`src/rtl/if_fetch_pkg.sv`:
```
// Shared types, constants and helpers for the instruction-fetch stage.
// Optional branch redirect support is enabled with `define IF_REDIRECT_EN.
package if_fetch_pkg;

   localparam int unsigned INST_ADDR_W = 32;
   localparam int unsigned INST_W      = 32;
   localparam int unsigned FETCH_DEPTH = 2;

   localparam logic [INST_W-1:0] ZERO_WORD = '0;

   typedef logic [INST_ADDR_W-1:0] inst_addr_t;
   typedef logic [INST_W-1:0]      inst_t;

   typedef enum logic [1:0] {
      FETCH_IDLE = 2'd0,
      FETCH_REQ  = 2'd1,
      FETCH_WAIT = 2'd2
   } fetch_state_e;

   typedef struct packed {
      inst_addr_t pc;
      inst_t      inst;
   } fetch_entry_t;

   // Fetches are word granular, so the low two address bits are always cleared.
   function automatic inst_addr_t word_align(input inst_addr_t addr);
      return addr & ~inst_addr_t'(3);
   endfunction

   function automatic inst_addr_t next_pc(input inst_addr_t pc);
      return pc + inst_addr_t'(4);
   endfunction

endpackage

```
`src/rtl/if_fetch_fifo.sv`:
```
// Synchronous FIFO buffering fetched {pc, inst} entries toward decode.
// Flush wins over push/pop; pop on empty is ignored; head is read straight from storage.
module if_fetch_fifo #(
   parameter  int unsigned DEPTH = 2,
   parameter  int unsigned WIDTH = 64,
   localparam int unsigned PTR_W = $clog2(DEPTH)
) (
   input  logic             clk,
   input  logic             rst,
   input  logic             push,
   input  logic             pop,
   input  logic             flush,
   input  logic [WIDTH-1:0] wdata,
   output logic [WIDTH-1:0] rdata,
   output logic             full,
   output logic             empty,
   output logic [PTR_W:0]   count
);

   localparam int unsigned CNT_W = PTR_W + 1;

   logic [WIDTH-1:0] mem_q [DEPTH];
   logic [WIDTH-1:0] mem_d [DEPTH];
   logic [PTR_W-1:0] wr_ptr_q, wr_ptr_d;
   logic [PTR_W-1:0] rd_ptr_q, rd_ptr_d;
   logic [CNT_W-1:0] count_q, count_d;
   logic             do_push;
   logic             do_pop;

   assign full  = (count_q == CNT_W'(DEPTH));
   assign empty = (count_q == '0);
   assign count = count_q;
   assign rdata = mem_q[rd_ptr_q];

   // A push into a full buffer is only accepted when the head leaves in the same cycle.
   assign do_pop  = pop & ~empty;
   assign do_push = push & (~full | do_pop);

   always_comb begin
      mem_d    = mem_q;
      wr_ptr_d = wr_ptr_q;
      rd_ptr_d = rd_ptr_q;
      count_d  = count_q;
      if (flush) begin
         wr_ptr_d = '0;
         rd_ptr_d = '0;
         count_d  = '0;
      end else begin
         if (do_push) begin
            mem_d[wr_ptr_q] = wdata;
            wr_ptr_d        = wr_ptr_q + PTR_W'(1);
         end
         if (do_pop) begin
            rd_ptr_d = rd_ptr_q + PTR_W'(1);
         end
         count_d = count_q + CNT_W'(do_push) - CNT_W'(do_pop);
      end
   end

   always_ff @(posedge clk or negedge rst) begin
      if (!rst) begin
         for (int i = 0; i < int'(DEPTH); i++) begin
            mem_q[i] <= '0;
         end
         wr_ptr_q <= '0;
         rd_ptr_q <= '0;
         count_q  <= '0;
      end else begin
         mem_q    <= mem_d;
         wr_ptr_q <= wr_ptr_d;
         rd_ptr_q <= rd_ptr_d;
         count_q  <= count_d;
      end
   end

endmodule

```
`src/rtl/if_fetch.sv`:
```
// Instruction-fetch stage: owns the PC, fetches words over req/gnt/rvalid, buffers results for decode.
// `define IF_REDIRECT_EN adds redirect_i/redirect_pc_i with in-flight response discard.
module if_fetch
   import if_fetch_pkg::*;
#(
   parameter logic [31:0] RESET_PC   = 32'h0000_0000,
   parameter int unsigned FIFO_DEPTH = FETCH_DEPTH
) (
   input  logic        clk,
   input  logic        rst,
   output logic        inst_req_o,
   output logic [31:0] inst_addr_o,
   input  logic        inst_gnt_i,
   input  logic        inst_rvalid_i,
   input  logic [31:0] inst_rdata_i,
   output logic        if_valid_o,
   input  logic        if_ready_i,
   output logic [31:0] if_pc_o,
   output logic [31:0] if_inst_o
`ifdef IF_REDIRECT_EN
   ,
   input  logic        redirect_i,
   input  logic [31:0] redirect_pc_i
`endif
);

   localparam int unsigned CNT_W = $clog2(FIFO_DEPTH) + 1;
   localparam inst_addr_t  RESET_PC_ALIGNED = word_align(RESET_PC);

   fetch_state_e     state_q, state_d;
   inst_addr_t       pc_q, pc_d;
   logic             req_q, req_d;
   inst_addr_t       addr_q, addr_d;

   logic             push;
   logic             pop;
   logic             flush;
   logic             drop_rsp;
   logic             fifo_full;
   logic             fifo_empty;
   logic [CNT_W-1:0] fifo_count;
   logic [CNT_W-1:0] count_next;
   logic             slot_free;
   fetch_entry_t     push_entry;
   fetch_entry_t     head_entry;

`ifdef IF_REDIRECT_EN
   logic             discard_q, discard_d;
   inst_addr_t       redirect_pc;

   assign redirect_pc = word_align(redirect_pc_i);
   // Responses are dropped when they belong to a fetch made before a redirect.
   assign drop_rsp    = discard_q | redirect_i;
`else
   assign drop_rsp    = 1'b0;
`endif

   assign pop  = if_ready_i & ~fifo_empty;
   assign push = (state_q == FETCH_WAIT) & inst_rvalid_i & ~drop_rsp & (~fifo_full | pop);

   assign count_next = fifo_count + CNT_W'(push) - CNT_W'(pop);
   assign slot_free  = (count_next < CNT_W'(FIFO_DEPTH));

   assign push_entry.pc   = pc_q;
   assign push_entry.inst = inst_rdata_i;

   always_comb begin
      state_d = state_q;
      pc_d    = pc_q;
      req_d   = req_q;
      addr_d  = addr_q;
      flush   = 1'b0;
`ifdef IF_REDIRECT_EN
      discard_d = discard_q;
`endif
      unique case (state_q)
         FETCH_IDLE: begin
            if (slot_free) begin
               state_d = FETCH_REQ;
               req_d   = 1'b1;
               addr_d  = pc_q;
            end
         end
         FETCH_REQ: begin
            if (inst_gnt_i) begin
               state_d = FETCH_WAIT;
               req_d   = 1'b0;
            end
         end
         FETCH_WAIT: begin
            if (inst_rvalid_i) begin
               pc_d = drop_rsp ? pc_q : next_pc(pc_q);
`ifdef IF_REDIRECT_EN
               discard_d = 1'b0;
`endif
               if (slot_free) begin
                  state_d = FETCH_REQ;
                  req_d   = 1'b1;
                  addr_d  = pc_d;
               end else begin
                  state_d = FETCH_IDLE;
                  req_d   = 1'b0;
               end
            end
         end
         default: begin
            state_d = FETCH_IDLE;
            req_d   = 1'b0;
         end
      endcase

`ifdef IF_REDIRECT_EN
      // A redirect overrides sequential fetch; an accepted-but-unanswered request must be discarded.
      if (redirect_i) begin
         flush = 1'b1;
         pc_d  = redirect_pc;
         case (state_q)
            FETCH_REQ: begin
               if (inst_gnt_i) begin
                  state_d   = FETCH_WAIT;
                  req_d     = 1'b0;
                  discard_d = 1'b1;
               end else begin
                  state_d = FETCH_REQ;
                  req_d   = 1'b1;
                  addr_d  = redirect_pc;
               end
            end
            FETCH_WAIT: begin
               if (inst_rvalid_i) begin
                  state_d   = FETCH_REQ;
                  req_d     = 1'b1;
                  addr_d    = redirect_pc;
                  discard_d = 1'b0;
               end else begin
                  state_d   = FETCH_WAIT;
                  req_d     = 1'b0;
                  discard_d = 1'b1;
               end
            end
            default: begin
               state_d = FETCH_REQ;
               req_d   = 1'b1;
               addr_d  = redirect_pc;
            end
         endcase
      end
`endif
   end

   always_ff @(posedge clk or negedge rst) begin
      if (!rst) begin
         state_q <= FETCH_IDLE;
         pc_q    <= RESET_PC_ALIGNED;
         req_q   <= 1'b0;
         addr_q  <= RESET_PC_ALIGNED;
`ifdef IF_REDIRECT_EN
         discard_q <= 1'b0;
`endif
      end else begin
         state_q <= state_d;
         pc_q    <= pc_d;
         req_q   <= req_d;
         addr_q  <= addr_d;
`ifdef IF_REDIRECT_EN
         discard_q <= discard_d;
`endif
      end
   end

   if_fetch_fifo #(
      .DEPTH (FIFO_DEPTH),
      .WIDTH ($bits(fetch_entry_t))
   ) u_fifo (
      .clk   (clk),
      .rst   (rst),
      .push  (push),
      .pop   (pop),
      .flush (flush),
      .wdata (push_entry),
      .rdata (head_entry),
      .full  (fifo_full),
      .empty (fifo_empty),
      .count (fifo_count)
   );

   assign inst_req_o  = req_q;
   assign inst_addr_o = addr_q;
   assign if_valid_o  = ~fifo_empty;
   assign if_pc_o     = head_entry.pc;
   assign if_inst_o   = head_entry.inst;

endmodule

```
`config.mk`:
```
export PLATFORM = asap7
export DESIGN_NAME = if_fetch
export DESIGN_NICKNAME = d
export VERILOG_FILES = /design/src/rtl/if_fetch_pkg.sv /design/src/rtl/if_fetch_fifo.sv /design/src/rtl/if_fetch.sv
export SDC_FILE = /design/constraint.sdc
export NUM_CORES = 1
export LEC_CHECK = 0
export BUFFER_PORTS_ARGS = -buffer_cell BUFx4_ASAP7_75t_R
export CAP_MARGIN = 10
export CORE_MARGIN = 1
export CORE_UTILIZATION = 56
export CORNER = BC
export CTS_BUF_LIST = BUFx4_ASAP7_75t_R BUFx8_ASAP7_75t_R BUFx16f_ASAP7_75t_R
export DETAILED_ROUTE_END_ITERATION = 10
export MAX_ROUTING_LAYER = M5
export PLACE_DENSITY = 0.81
export SYNTH_ARGS = -nofsm -noshare
export SYNTH_HDL_FRONTEND = slang
export SYNTH_SLANG_ARGS = --single-unit
```
`constraint.sdc`:
```
# times in ps, capacitances in fF
create_clock -name clk -period 260 [get_ports clk]
set_clock_uncertainty 10 [all_clocks]
set_input_delay 26 -clock clk [delete_from_list [all_inputs] [get_ports clk]]
set_output_delay 26 -clock clk [all_outputs]
set_load 0.5 [all_outputs]
```
==> results of run 1 <==
-- placed cells by master, fill, tap and decap left out, types with 3 or more instances in the layout --
| cell | synthesis | layout |
|---|---|---|
| AND2x2 | 52 | 52 |
| AND3x1 | 35 | 34 |
| AO21x1 | 98 | 98 |
| AOI21x1 | 29 | 29 |
| AOI22x1 | 3 | 3 |
| BUFx12f | 0 | 3 |
| BUFx16f | 0 | 18 |
| BUFx2 | 70 | 146 |
| BUFx3 | 5 | 58 |
| BUFx4 | 0 | 115 |
| BUFx4f | 5 | 13 |
| BUFx6f | 5 | 19 |
| DFFASRHQNx1 | 190 | 190 |
| INVx1 | 102 | 102 |
| INVx2 | 0 | 3 |
| INVx5 | 0 | 7 |
| NAND2x1 | 101 | 55 |
| NAND2x2 | 0 | 46 |
| NOR2x1 | 44 | 43 |
| OA21x2 | 114 | 114 |
| OAI21x1 | 19 | 19 |
| OR2x2 | 9 | 9 |
| OR3x1 | 31 | 31 |
| OR4x1 | 19 | 19 |
| OR4x2 | 3 | 3 |
| OR5x1 | 4 | 3 |
| TIEHIx1 | 1 | 190 |
| TIELOx1 | 1 | 4 |
| XNOR2x2 | 7 | 7 |
| XOR2x2 | 22 | 22 |
-- flip-flops by register name (all words and copies together), names as in the netlist --
register	flops
u_fifo.rd_ptr_q	1
u_fifo.count	2
u_fifo.mem_q	124
inst_addr_o	30
pc_q	30
u_fifo.wr_ptr_q	1
state_q	2
-- layout make-up --
| class | count | area [um2] | share of cell area, % |
|---|---|---|---|
| inverters | 102 | 4.461 | 2.339 |
| tie cells | 194 | 8.486 | 4.449 |
| well taps | 116 | 3.383 | 1.773 |
| clock buffers | 20 | 5.613 | 2.943 |
| multi-input cells | 606 | 62.48 | 32.75 |
| flip-flops and latches | 190 | 72.03 | 37.76 |
| repair buffers | 355 | 33.24 | 17.43 |
| clock inverters | 12 | 1.050 | 0.5504 |
-- power by group through the flow --
stage / registers, mW / clock network [mW] / logic, mW
floorplan: 2.10 / 0 / 1.94
detailed placement: 2.13 / 0 / 2.84
CTS: 2.11 / 1.14 / 3.09
global placement: 2.12 / 0 / 2.82
global route: 2.18 / 1.18 / 3.44
finish: 2.16 / 1.14 / 3.30
-- what timing repair did --
action / CTS / global route
gates cloned: 2 / 4
resized for setup: 5 / 89
hold buffers: 146 / 0
setup buffers: 3 / 4
pin swaps: 0 / 40
setup endpoints to repair: 45 / 65
hold endpoints to repair: 216 / 0
-- final timing paths --
kind / startpoint / endpoint / slack (ps)
hold reg to reg: inst_addr_o[22]$_DFFE_PN0P_ / inst_addr_o[22]$_DFFE_PN0P_ / 29
max in group asynchronous: rst / u_fifo.mem_q[57]$_DFFE_PN0P_ / 148
setup reg to reg: pc_q[17]$_DFFE_PN0P_ / pc_q[28]$_DFFE_PN0P_ / 5
setup / recovery: u_fifo.rd_ptr_q$_DFFE_PN0P_ / if_pc_o[4] / -11
hold / removal: inst_gnt_i / state_q[1]$_DFFE_PN0P_ / 1
min in group asynchronous: rst / u_fifo.mem_q[27]$_DFFE_PN0P_ / 10
-- synthesized netlist by cell type --
library cell	number	share of area [%]
DFFASRHQNx1	190	50
OA21x2	114	8.1
INVx1	102	3.1
NAND2x1	101	6.2
AO21x1	98	6.0
BUFx2	70	3.6
AND2x2	52	3.2
NOR2x1	44	2.7
AND3x1	35	2.1
OR3x1	31	1.9
AOI21x1	29	2.4
XOR2x2	22	2.5
OAI21x1	19	1.5
OR4x1	19	1.4
OR2x2	9	0.55
XNOR2x2	7	0.78
BUFx3	5	0.31
BUFx4f	5	0.41
BUFx6f	5	0.51
OR5x1	4	0.33
AOI22x1	3	0.31
OR4x2	3	0.24
AO221x1	2	0.20
AOI211x1	2	0.24
OA211x2	2	0.16
AND4x1	1	0.071
AO22x1	1	0.092
AO22x2	1	0.10
AO32x1	1	0.081
NAND3x1	1	0.11
NOR3x1	1	0.11
OA22x2	1	0.10
OAI22x1	1	0.10
OR2x6	1	0.12
OR3x2	1	0.071
TIEHIx1	1	0.031
TIELOx1	1	0.031
-- metal layers --
metal / global-route usage [%] / routed length, um / vias up
M1: - / - / 3963
M2: 28.68 / 1076 / 5895
M3: 24.68 / 1643 / 843
M4: 2.659 / 433 / 85
M5: 2.011 / 63 / 0
M6: - / 0 / 0
M7: - / 0 / -
-- cell families after synthesis --
group | Yosys count | share of synthesized area (%)
AND/OR/NAND/NOR | 303 | 19.04
AO/OA/AOI/OAI | 274 | 19.43
flip-flops | 190 | 50.32
buffers and inverters | 187 | 7.905
XOR/XNOR | 29 | 3.249
other | 2 | 0.06112
-- critical path: cells and delay by family (launching register included) --
family,cells,cell delay (ps)
buffers and inverters,3,55
AND/OR/NAND/NOR,1,20
AO/OA/AOI/OAI,1,19
flip-flops,1,43
==> metrics.cfg, run 1 <==
[pwr]
intPower_mw=4.413
power_mw=6.599
power_frac_comb_pct=50.0
power_leakage_nw=105.2
power.density_nw_per_um2=34600
vdd_drop_max_uv=14930
p_sw_mw=2.186
seqPwrFrac_pct=32.7
clkPwrFrac_pct=17.2
power.share.switching_pct=33.12

[grt]
grt.total_usage_pct=15.45
grt_pass1_vias=9936
grt_start_max_net_pins=52
grt_pass1_wl_um=5012
overflow=0

[cts]
insertion_delay_ps=81
cts.clk_slew.worst_paths_ps=15
clk_path_buf_depth=2
cts_htree_levels=4
clk_root_buffer_cell=BUFx4
numCtsBuffers=17
cts_tree=done
clock_sinks=190

[timing]
setup_tns_ps=-82.56
timing.final.crit_share_pct=104.3
fin_hold_ws_ps=1.198
slew_viol_final=0
fmax_mhz=3688
tightest_slew_ps=205.4
slew_headroom_pct=35.80
rsz0062_at_grt=true
setup_slack_ps=-11.16
period_needed_ps=271.2
finalHoldViolations=0
setup_viol=19

[final_layout]
final_util_pct=76.46
antenna_cells=0
drive_above_1_share_pct=43.88
area_delta_synth_final_pct=33.26
fin_area_um2=190.7
final_cell_count_no_fill=1595
nFillCells=1053
nets=1503

[place]
io_buffers=130
dp_cells=1407
place_area_um2=168.4
pre_cts_ws_ps=14.17
dp_hpwl_um=2040
gp_congestion=0.6021

[critical_path]
cp_max_fo=40
crit_slowest_cell=DFFASRHQNx1
startpoint_type=flip-flop
path_class=flip-flop to output pin
endpoint_kind=output pin
crit_path_cell_trace=BUFx6f, BUFx16f, NAND2x1, OA21x2, BUFx4
r2r_cells=5
required_ps=224
cpPeakStageDelay_ps=43
cp_data_arrival_time_ps=235

[yosys]
ys_ff_latch=190
ys_types=37
seq_area_frac_synth_pct=50.32
yosys_warnings=1
netlist_area_um2=143.1
synth_cells=985
synth.avg_cell_area_um2=0.1453

[floorplan]
chipHeight_um=17.99
core.rowCount=58
initial_utilization_pct=57.38
core_area_um2=249.5
die_w_um=17.99
dieArea_um2=323.5
ioPinCount=135

[route]
ant_nets=0
routedWlPerCell_um=2.017
first_iter_violations=192
routed_via_density=6.762
drc=0
drt-total-wl_um=3217
drtPass1Iterations=4
vias=10790

[worst_hold_path]
hold_path_class=input port to flip-flop
holdPathStages=6

[job]
maxCapViolCount=0

[status]
violations=setup timing
status=finished with violations

Power figures use the tool's default switching activity.
==> run 2, diff against run 1 <==
--- a/config.mk
+++ b/config.mk
@@ -5,15 +5,15 @@
 export SDC_FILE = /design/constraint.sdc
 export NUM_CORES = 1
 export LEC_CHECK = 0
-export BUFFER_PORTS_ARGS = -buffer_cell BUFx4_ASAP7_75t_R
 export CAP_MARGIN = 10
 export CORE_MARGIN = 1
 export CORE_UTILIZATION = 56
 export CORNER = BC
 export CTS_BUF_LIST = BUFx4_ASAP7_75t_R BUFx8_ASAP7_75t_R BUFx16f_ASAP7_75t_R
 export DETAILED_ROUTE_END_ITERATION = 10
+export DONT_BUFFER_PORTS = 1
 export MAX_ROUTING_LAYER = M5
-export PLACE_DENSITY = 0.81
+export PLACE_DENSITY = 0.76
 export SYNTH_ARGS = -nofsm -noshare
 export SYNTH_HDL_FRONTEND = slang
 export SYNTH_SLANG_ARGS = --single-unit
==> constraint.sdc (replaced) <==
# times in ps, capacitances in fF
create_clock -name clk -period 260 [get_ports clk]
set_clock_uncertainty 10 [all_clocks]
set_input_delay 26 -clock clk [delete_from_list [all_inputs] [get_ports clk]]
set_output_delay 26 -clock clk [all_outputs]
set_load 10 [all_outputs]
==> run 2 against run 1 <==
The run still ends with setup timing unresolved. Critical path depth down 1. Final cell count stayed put. Sequential cell count unchanged. First-iteration DRC count up 43%. Combinational power rose by 17%. Clock power about the same. Die area unchanged. Via count up 1.0%.
==> metrics.cfg, run 2 (synthesized netlist as in run 1, its figures left out) <==
[place]
io_buffers=0  ; -100%
gp_congestion=0.5908  ; -1.9%
dp_cells=1273  ; -9.5%
pre_cts_ws_ps=14.97  ; +0.8010 ps
dp_hpwl_um=1885  ; -7.6%

[route]
routed_via_density=6.832  ; +1.0%
drt-total-wl_um=3359  ; +4.4%
drc=0  ; unchanged
ant_nets=0  ; unchanged
wl_m3_um=1739  ; +5.8%
drtPass1Iterations=4  ; unchanged
wl_m4_um=441  ; +1.8%
vias=10900  ; +1.0%
routedWlPerCell_um=2.106  ; +4.4%
m2_length_um=1114  ; +3.5%
maxUsedRoutingLayer=M5
first_iter_violations=275  ; +43%

[floorplan]
ioPinCount=135  ; unchanged
chipHeight_um=17.99  ; unchanged
core_area_um2=249.5  ; unchanged
initial_utilization_pct=57.38  ; unchanged
core.rowCount=58  ; unchanged
die_w_um=17.99  ; unchanged
dieArea_um2=323.5  ; unchanged

[timing]
slew_viol_final=0  ; unchanged
slew_headroom_pct=19.74  ; -16 points
setup_slack_ps=-2.403  ; +8.757 ps
rsz0062_at_grt=true
fmax_mhz=3811  ; +3.3%
finalHoldViolations=0  ; unchanged
tightest_slew_ps=256.8  ; +51.40 ps
timing.final.crit_share_pct=100.9  ; -3.4 points
setup_viol=8  ; -11
fin_hold_ws_ps=4.149  ; +2.950 ps
period_needed_ps=262.4  ; -8.757 ps

[final_layout]
top_register=u_fifo.mem_q
antenna_cells=0  ; unchanged
mostFrequentLayoutCell=BUFx2
multiInputGateArea_um2=60.52  ; -3.1%
register_area_um2=72.03  ; unchanged
final_cell_count_no_fill=1595  ; unchanged
layout_common_cells=BUFx2, DFFASRHQNx1, TIEHIx1
nFillCells=1078  ; +2.4%
area_delta_synth_final_pct=28.94
nets=1503  ; unchanged
largest_reg_flops=124  ; unchanged
drive_above_1_share_pct=41.51  ; -2.4 points

[critical_path]
cp_data_arrival_time_ps=226  ; -9 ps
critPathLaunch=u_fifo.rd_ptr_q$_DFFE_PN0P_
path_class=flip-flop to output pin
endpoint_kind=output pin
cp_common_cell=BUFx6f
crit_path_cell_trace=BUFx6f, BUFx6f, NAND2x1, OA21x2
timing.rr.start=pc_q[12]$_DFFE_PN0P_
startpoint_type=flip-flop
crit_slowest_cell=DFFASRHQNx1
required_ps=224  ; about the same
cp_max_fo=20  ; -50%
cpPeakStageDelay_ps=49  ; +6 ps

[worst_hold_path]
hold_path_class=input port to asynchronous set/reset pin

[pwr]
vdd_drop_max_uv=15490  ; +3.7%
power_leakage_nw=96.84  ; -8.0%
power.density_nw_per_um2=38730  ; +12%
power_mw=7.147  ; +8.3%

[grt]
grt_pass1_vias=9675  ; -2.6%
grt.total_usage_pct=15.46  ; about the same
grt_pass1_wl_um=4982  ; -0.60%
grt_start_max_net_pins=131  ; +150%
overflow=0  ; unchanged

[cts]
clock_sinks=190  ; unchanged
cts_tree=done
insertion_delay_ps=81  ; about the same
numCtsBuffers=17  ; unchanged
clk_root_buffer_cell=BUFx4
clk_path_buf_depth=2  ; unchanged
cts_htree_levels=4  ; unchanged
cts.clk_slew.worst_paths_ps=14  ; about the same

[status]
violations=setup timing
status=finished with violations

[job]
maxCapViolCount=0  ; unchanged

[run 2: cell count changes in the layout (fill, tap and decap cells not counted), sizes merged]
cell     change
CKINVDC      +4
BUF          -3
INV          -1
[run 2: final timing paths]
check	to	slack, ps	cells past startpoint
setup / recovery	if_inst_o[16]	-2	4
setup reg to reg	pc_q[24]$_DFFE_PN0P_	8	6
hold / removal	u_fifo.mem_q[21]$_DFFE_PN0P_	4	6
hold reg to reg	inst_addr_o[22]$_DFFE_PN0P_	28	1
min in group clk	inst_addr_o[2]$_DFFE_PN0P_	4	7
max in group asynchronous	inst_addr_o[24]$_DFFE_PN0P_	143	6
[run 2: critical path, delay by kind of cell (launching register included)]
| family | cells | cell delay (ps) |
|---|---|---|
| compound gates | 1 | 30 |
| simple gates | 1 | 15 |
| flops | 1 | 49 |
| buf+inv | 2 | 41 |
[run 2: layout make-up]
type / instances / share of cell area [%]
Clock buffer: 17 / 2.836
Clock inverter: 15 / 1.288
Inverter: 102 / 2.417
Multi-Input combinational cell: 606 / 32.79
Sequential cell: 190 / 39.03
Tap cell: 116 / 1.833
Tie cell: 194 / 4.598
Timing Repair Buffer: 355 / 15.21
[run 2: routing by layer]
layer  vias up  track usage [%]
M5           0            2.348
M2        5956            28.33
M7           -                -
M4          84            2.973
M3         894            24.52
M6           0                -
M1        3963                -
[run 2: stage by stage]
stage	TNS [ps]	instance area [um2]	utilization (%)
floorplan	0	151.5	-
global placement	0	154.4	61.91
detailed placement	0	154.4	61.91
CTS	0	181.8	72.86
global route	-82.81	184.6	73.98
finish	-10.69	184.6	73.98
[run 2: timing repair]
| action | in CTS | in global routing |
|---|---|---|
| gates cloned | 0 | 1 |
| endpoints found under the hold margin | 357 | 8 |
| hold buffers | 263 | 19 |
| pin swaps | 0 | 7 |
| setup endpoints to repair | 61 | 54 |
| setup buffers | 3 | 4 |
[run 2: power breakdown]
| part | internal, mW | switching (mW) | total (mW) |
|---|---|---|---|
| sequential | 1.82 | 0.325 | 2.14 |
| clock | 0.646 | 0.508 | 1.15 |
| combinational | 1.34 | 2.51 | 3.85 |
==> run 3, diff against run 2 <==
==> constraint.sdc (replaced) <==
# times in ps, capacitances in fF
create_clock -name clk -period 260 [get_ports clk]
set_clock_uncertainty 10 [all_clocks]
set_input_delay 52 -clock clk [delete_from_list [all_inputs] [get_ports clk]]
set_output_delay 52 -clock clk [all_outputs]
set_load 10 [all_outputs]
==> run 3 against run 2 <==
The run still ends with setup timing unresolved. Hold slack worse by 0.95 ps. First-iteration DRC count up 1.5%. Fmax down 6.6%. Power down 0.60%. Critical path type unchanged. Combinational power about the same. Via count down 6.7%. Clock power about the same. Global-route usage down 1.3 points. Register-to-register slack worse by 5 ps. Final cell count down 8.4%. Cell area down 5.0%.
==> metrics.cfg, run 3 (synthesized netlist as in run 1, its figures left out) <==
[final_layout]
area_delta_synth_final_pct=22.53
top_register=u_fifo.mem_q
nets=1369  ; -8.9%
drive_above_1_share_pct=35.39  ; -6.1 points
antenna_cells=0  ; unchanged
nFillCells=1215  ; +13%
layout_common_cells=DFFASRHQNx1, TIEHIx1, BUFx2
largest_reg_flops=124  ; unchanged
final_cell_count_no_fill=1461  ; -8.4%

[job]
maxCapViolCount=0  ; unchanged

[timing]
setup_slack_ps=-20.97  ; -18.57 ps
finalHoldViolations=0  ; unchanged
tightest_slew_ps=153.3  ; -103.5 ps
period_needed_ps=281.0  ; +18.57 ps
fmax_mhz=3559  ; -6.6%
rsz0062_at_grt=true
setup_tns_ps=-1097  ; -1086 ps
slew_viol_final=0  ; unchanged
setup_viol=62  ; +54
slew_headroom_pct=52.10  ; +32 points
timing.final.crit_share_pct=108.1  ; +7.1 points

[cts]
cts_tree=done
clk_root_buffer_cell=BUFx4
clk_path_buf_depth=2  ; unchanged
insertion_delay_ps=79  ; -2 ps
numCtsBuffers=17  ; unchanged
cts_htree_levels=4  ; unchanged
cts.clk_slew.worst_paths_ps=13  ; about the same
clock_sinks=190  ; unchanged

[worst_hold_path]
hold_end=u_fifo.mem_q[59]$_DFFE_PN0P_
min_from=if_ready_i
holdPathStages=4
hold_path_class=input port to flip-flop

[critical_path]
path_class=flip-flop to output pin
r2r_slack_ps=2  ; -5 ps
r2r_end=u_fifo.mem_q[44]$_DFFE_PN0P_
timing.rr.start=u_fifo.count[1]$_DFF_PN0_
cp_data_arrival_time_ps=219  ; -7 ps
required_ps=198  ; -26 ps
r2r_cells=7  ; +1
startpoint_type=flip-flop
endpoint_kind=output pin
cp_max_fo=5  ; -75%

[grt]
overflow=0  ; unchanged
grt_pass1_vias=8843  ; -8.6%
grt.total_usage_pct=14.20  ; -1.3 points
grt_start_max_net_pins=191  ; +46%
grt_pass1_wl_um=4574  ; -8.2%

[floorplan]
core_area_um2=249.5  ; unchanged
core.rowCount=58  ; unchanged
ioPinCount=135  ; unchanged
chipHeight_um=17.99  ; unchanged
initial_utilization_pct=57.38  ; unchanged
dieArea_um2=323.5  ; unchanged
die_w_um=17.99  ; unchanged

[pwr]
power.density_nw_per_um2=40510  ; +4.6%
power_leakage_nw=90.46  ; -6.6%
vdd_drop_max_uv=19990  ; +29%

[place]
dp_hpwl_um=1907  ; +1.2%
pre_cts_ws_ps=14.85  ; -0.1213 ps
io_buffers=0  ; unchanged
dp_cells=1271  ; -0.16%
gp_congestion=0.5722  ; -3.1%

[route]
vias=10170  ; -6.7%
drc=0  ; unchanged
wl_m4_um=386  ; -12%
ant_nets=0  ; unchanged
drt-total-wl_um=2994  ; -11%
drtPass1Iterations=3  ; -1
wl_m3_um=1504  ; -14%
maxUsedRoutingLayer=M5
routedWlPerCell_um=2.049  ; -2.7%
routed_via_density=6.959  ; +1.9%
first_iter_violations=279  ; +1.5%
m2_length_um=1040  ; -6.6%

[status]
status=finished with violations
violations=setup timing

## run 3: cell types whose count changed in the layout (fill, tap and decap cells not counted), sizes merged
cell / change
BUF: -133
INV: -1
## run 3: through the flow
stage	hold slack (ps)	utilization [%]	instance area (um2)	total power [mW]
after detailed placement	28.45	61.77	154.1	5.621
final	3.201	70.30	175.4	7.104
after global routing	0.9709	70.30	175.4	7.286
after floorplan	25.10	-	151.5	5.334
after CTS	0.009388	69.05	172.3	6.990
after global placement	28.15	61.77	154.1	5.592
## run 3: cell type report
class | count | area [um2] | area share, %
sequential | 190 | 72.03 | 41.07
multi-input combinational | 606 | 60.29 | 34.38
timing repair buffer | 221 | 19.25 | 10.97
tie | 194 | 8.486 | 4.838
clock buffer | 18 | 5.336 | 3.043
inverter | 102 | 4.461 | 2.544
tap | 116 | 3.383 | 1.929
clock inverter | 14 | 2.158 | 1.230
## run 3: critical path, cell delays in order (launching register included)
cell and delay [ps]:
DFFASRHQNx1 46, BUFx3 18, BUFx6f 14, BUFx3 16
NAND2x1 10, OA21x2 30
## run 3: repair_timing
action	CTS	global route
hold buffers	134	12
endpoints found under the setup margin	62	62
pin swaps	0	8
hold endpoints to repair	261	41
gates cloned	1	6
setup buffers	1	2
## run 3: worst max path at each step
| stage | from | to | cells past startpoint |
|---|---|---|---|
| 2_1_floorplan | state_q[0]$_DFFE_PN0P_ | pc_q[20]$_DFFE_PN0P_ | 5 |
| 6_report | u_fifo.rd_ptr_q$_DFFE_PN0P_ | if_pc_o[13] | 5 |
| 5_1_grt | u_fifo.rd_ptr_q$_DFFE_PN0P_ | if_inst_o[21] | 4 |
| 4_1_cts | u_fifo.rd_ptr_q$_DFFE_PN0P_ | if_pc_o[20] | 4 |
| 3_5_place_dp | pc_q[12]$_DFFE_PN0P_ | pc_q[24]$_DFFE_PN0P_ | 6 |
| 3_3_place_gp | pc_q[12]$_DFFE_PN0P_ | pc_q[24]$_DFFE_PN0P_ | 6 |
## run 3: metal layers
| layer | vias up | global-route usage (%) |
|---|---|---|
| M1 | 3695 | - |
| M2 | 5655 | 26.60 |
| M3 | 738 | 21.88 |
| M4 | 79 | 2.876 |
| M5 | 0 | 2.236 |
| M6 | 0 | - |
| M7 | - | - |
## run 3: where the power goes
group | switching, mW | leakage (nW) | internal [mW]
combinational | 2.47 | 61.5 | 1.36
clock | 0.493 | 6.38 | 0.652
sequential | 0.307 | 22.5 | 1.82
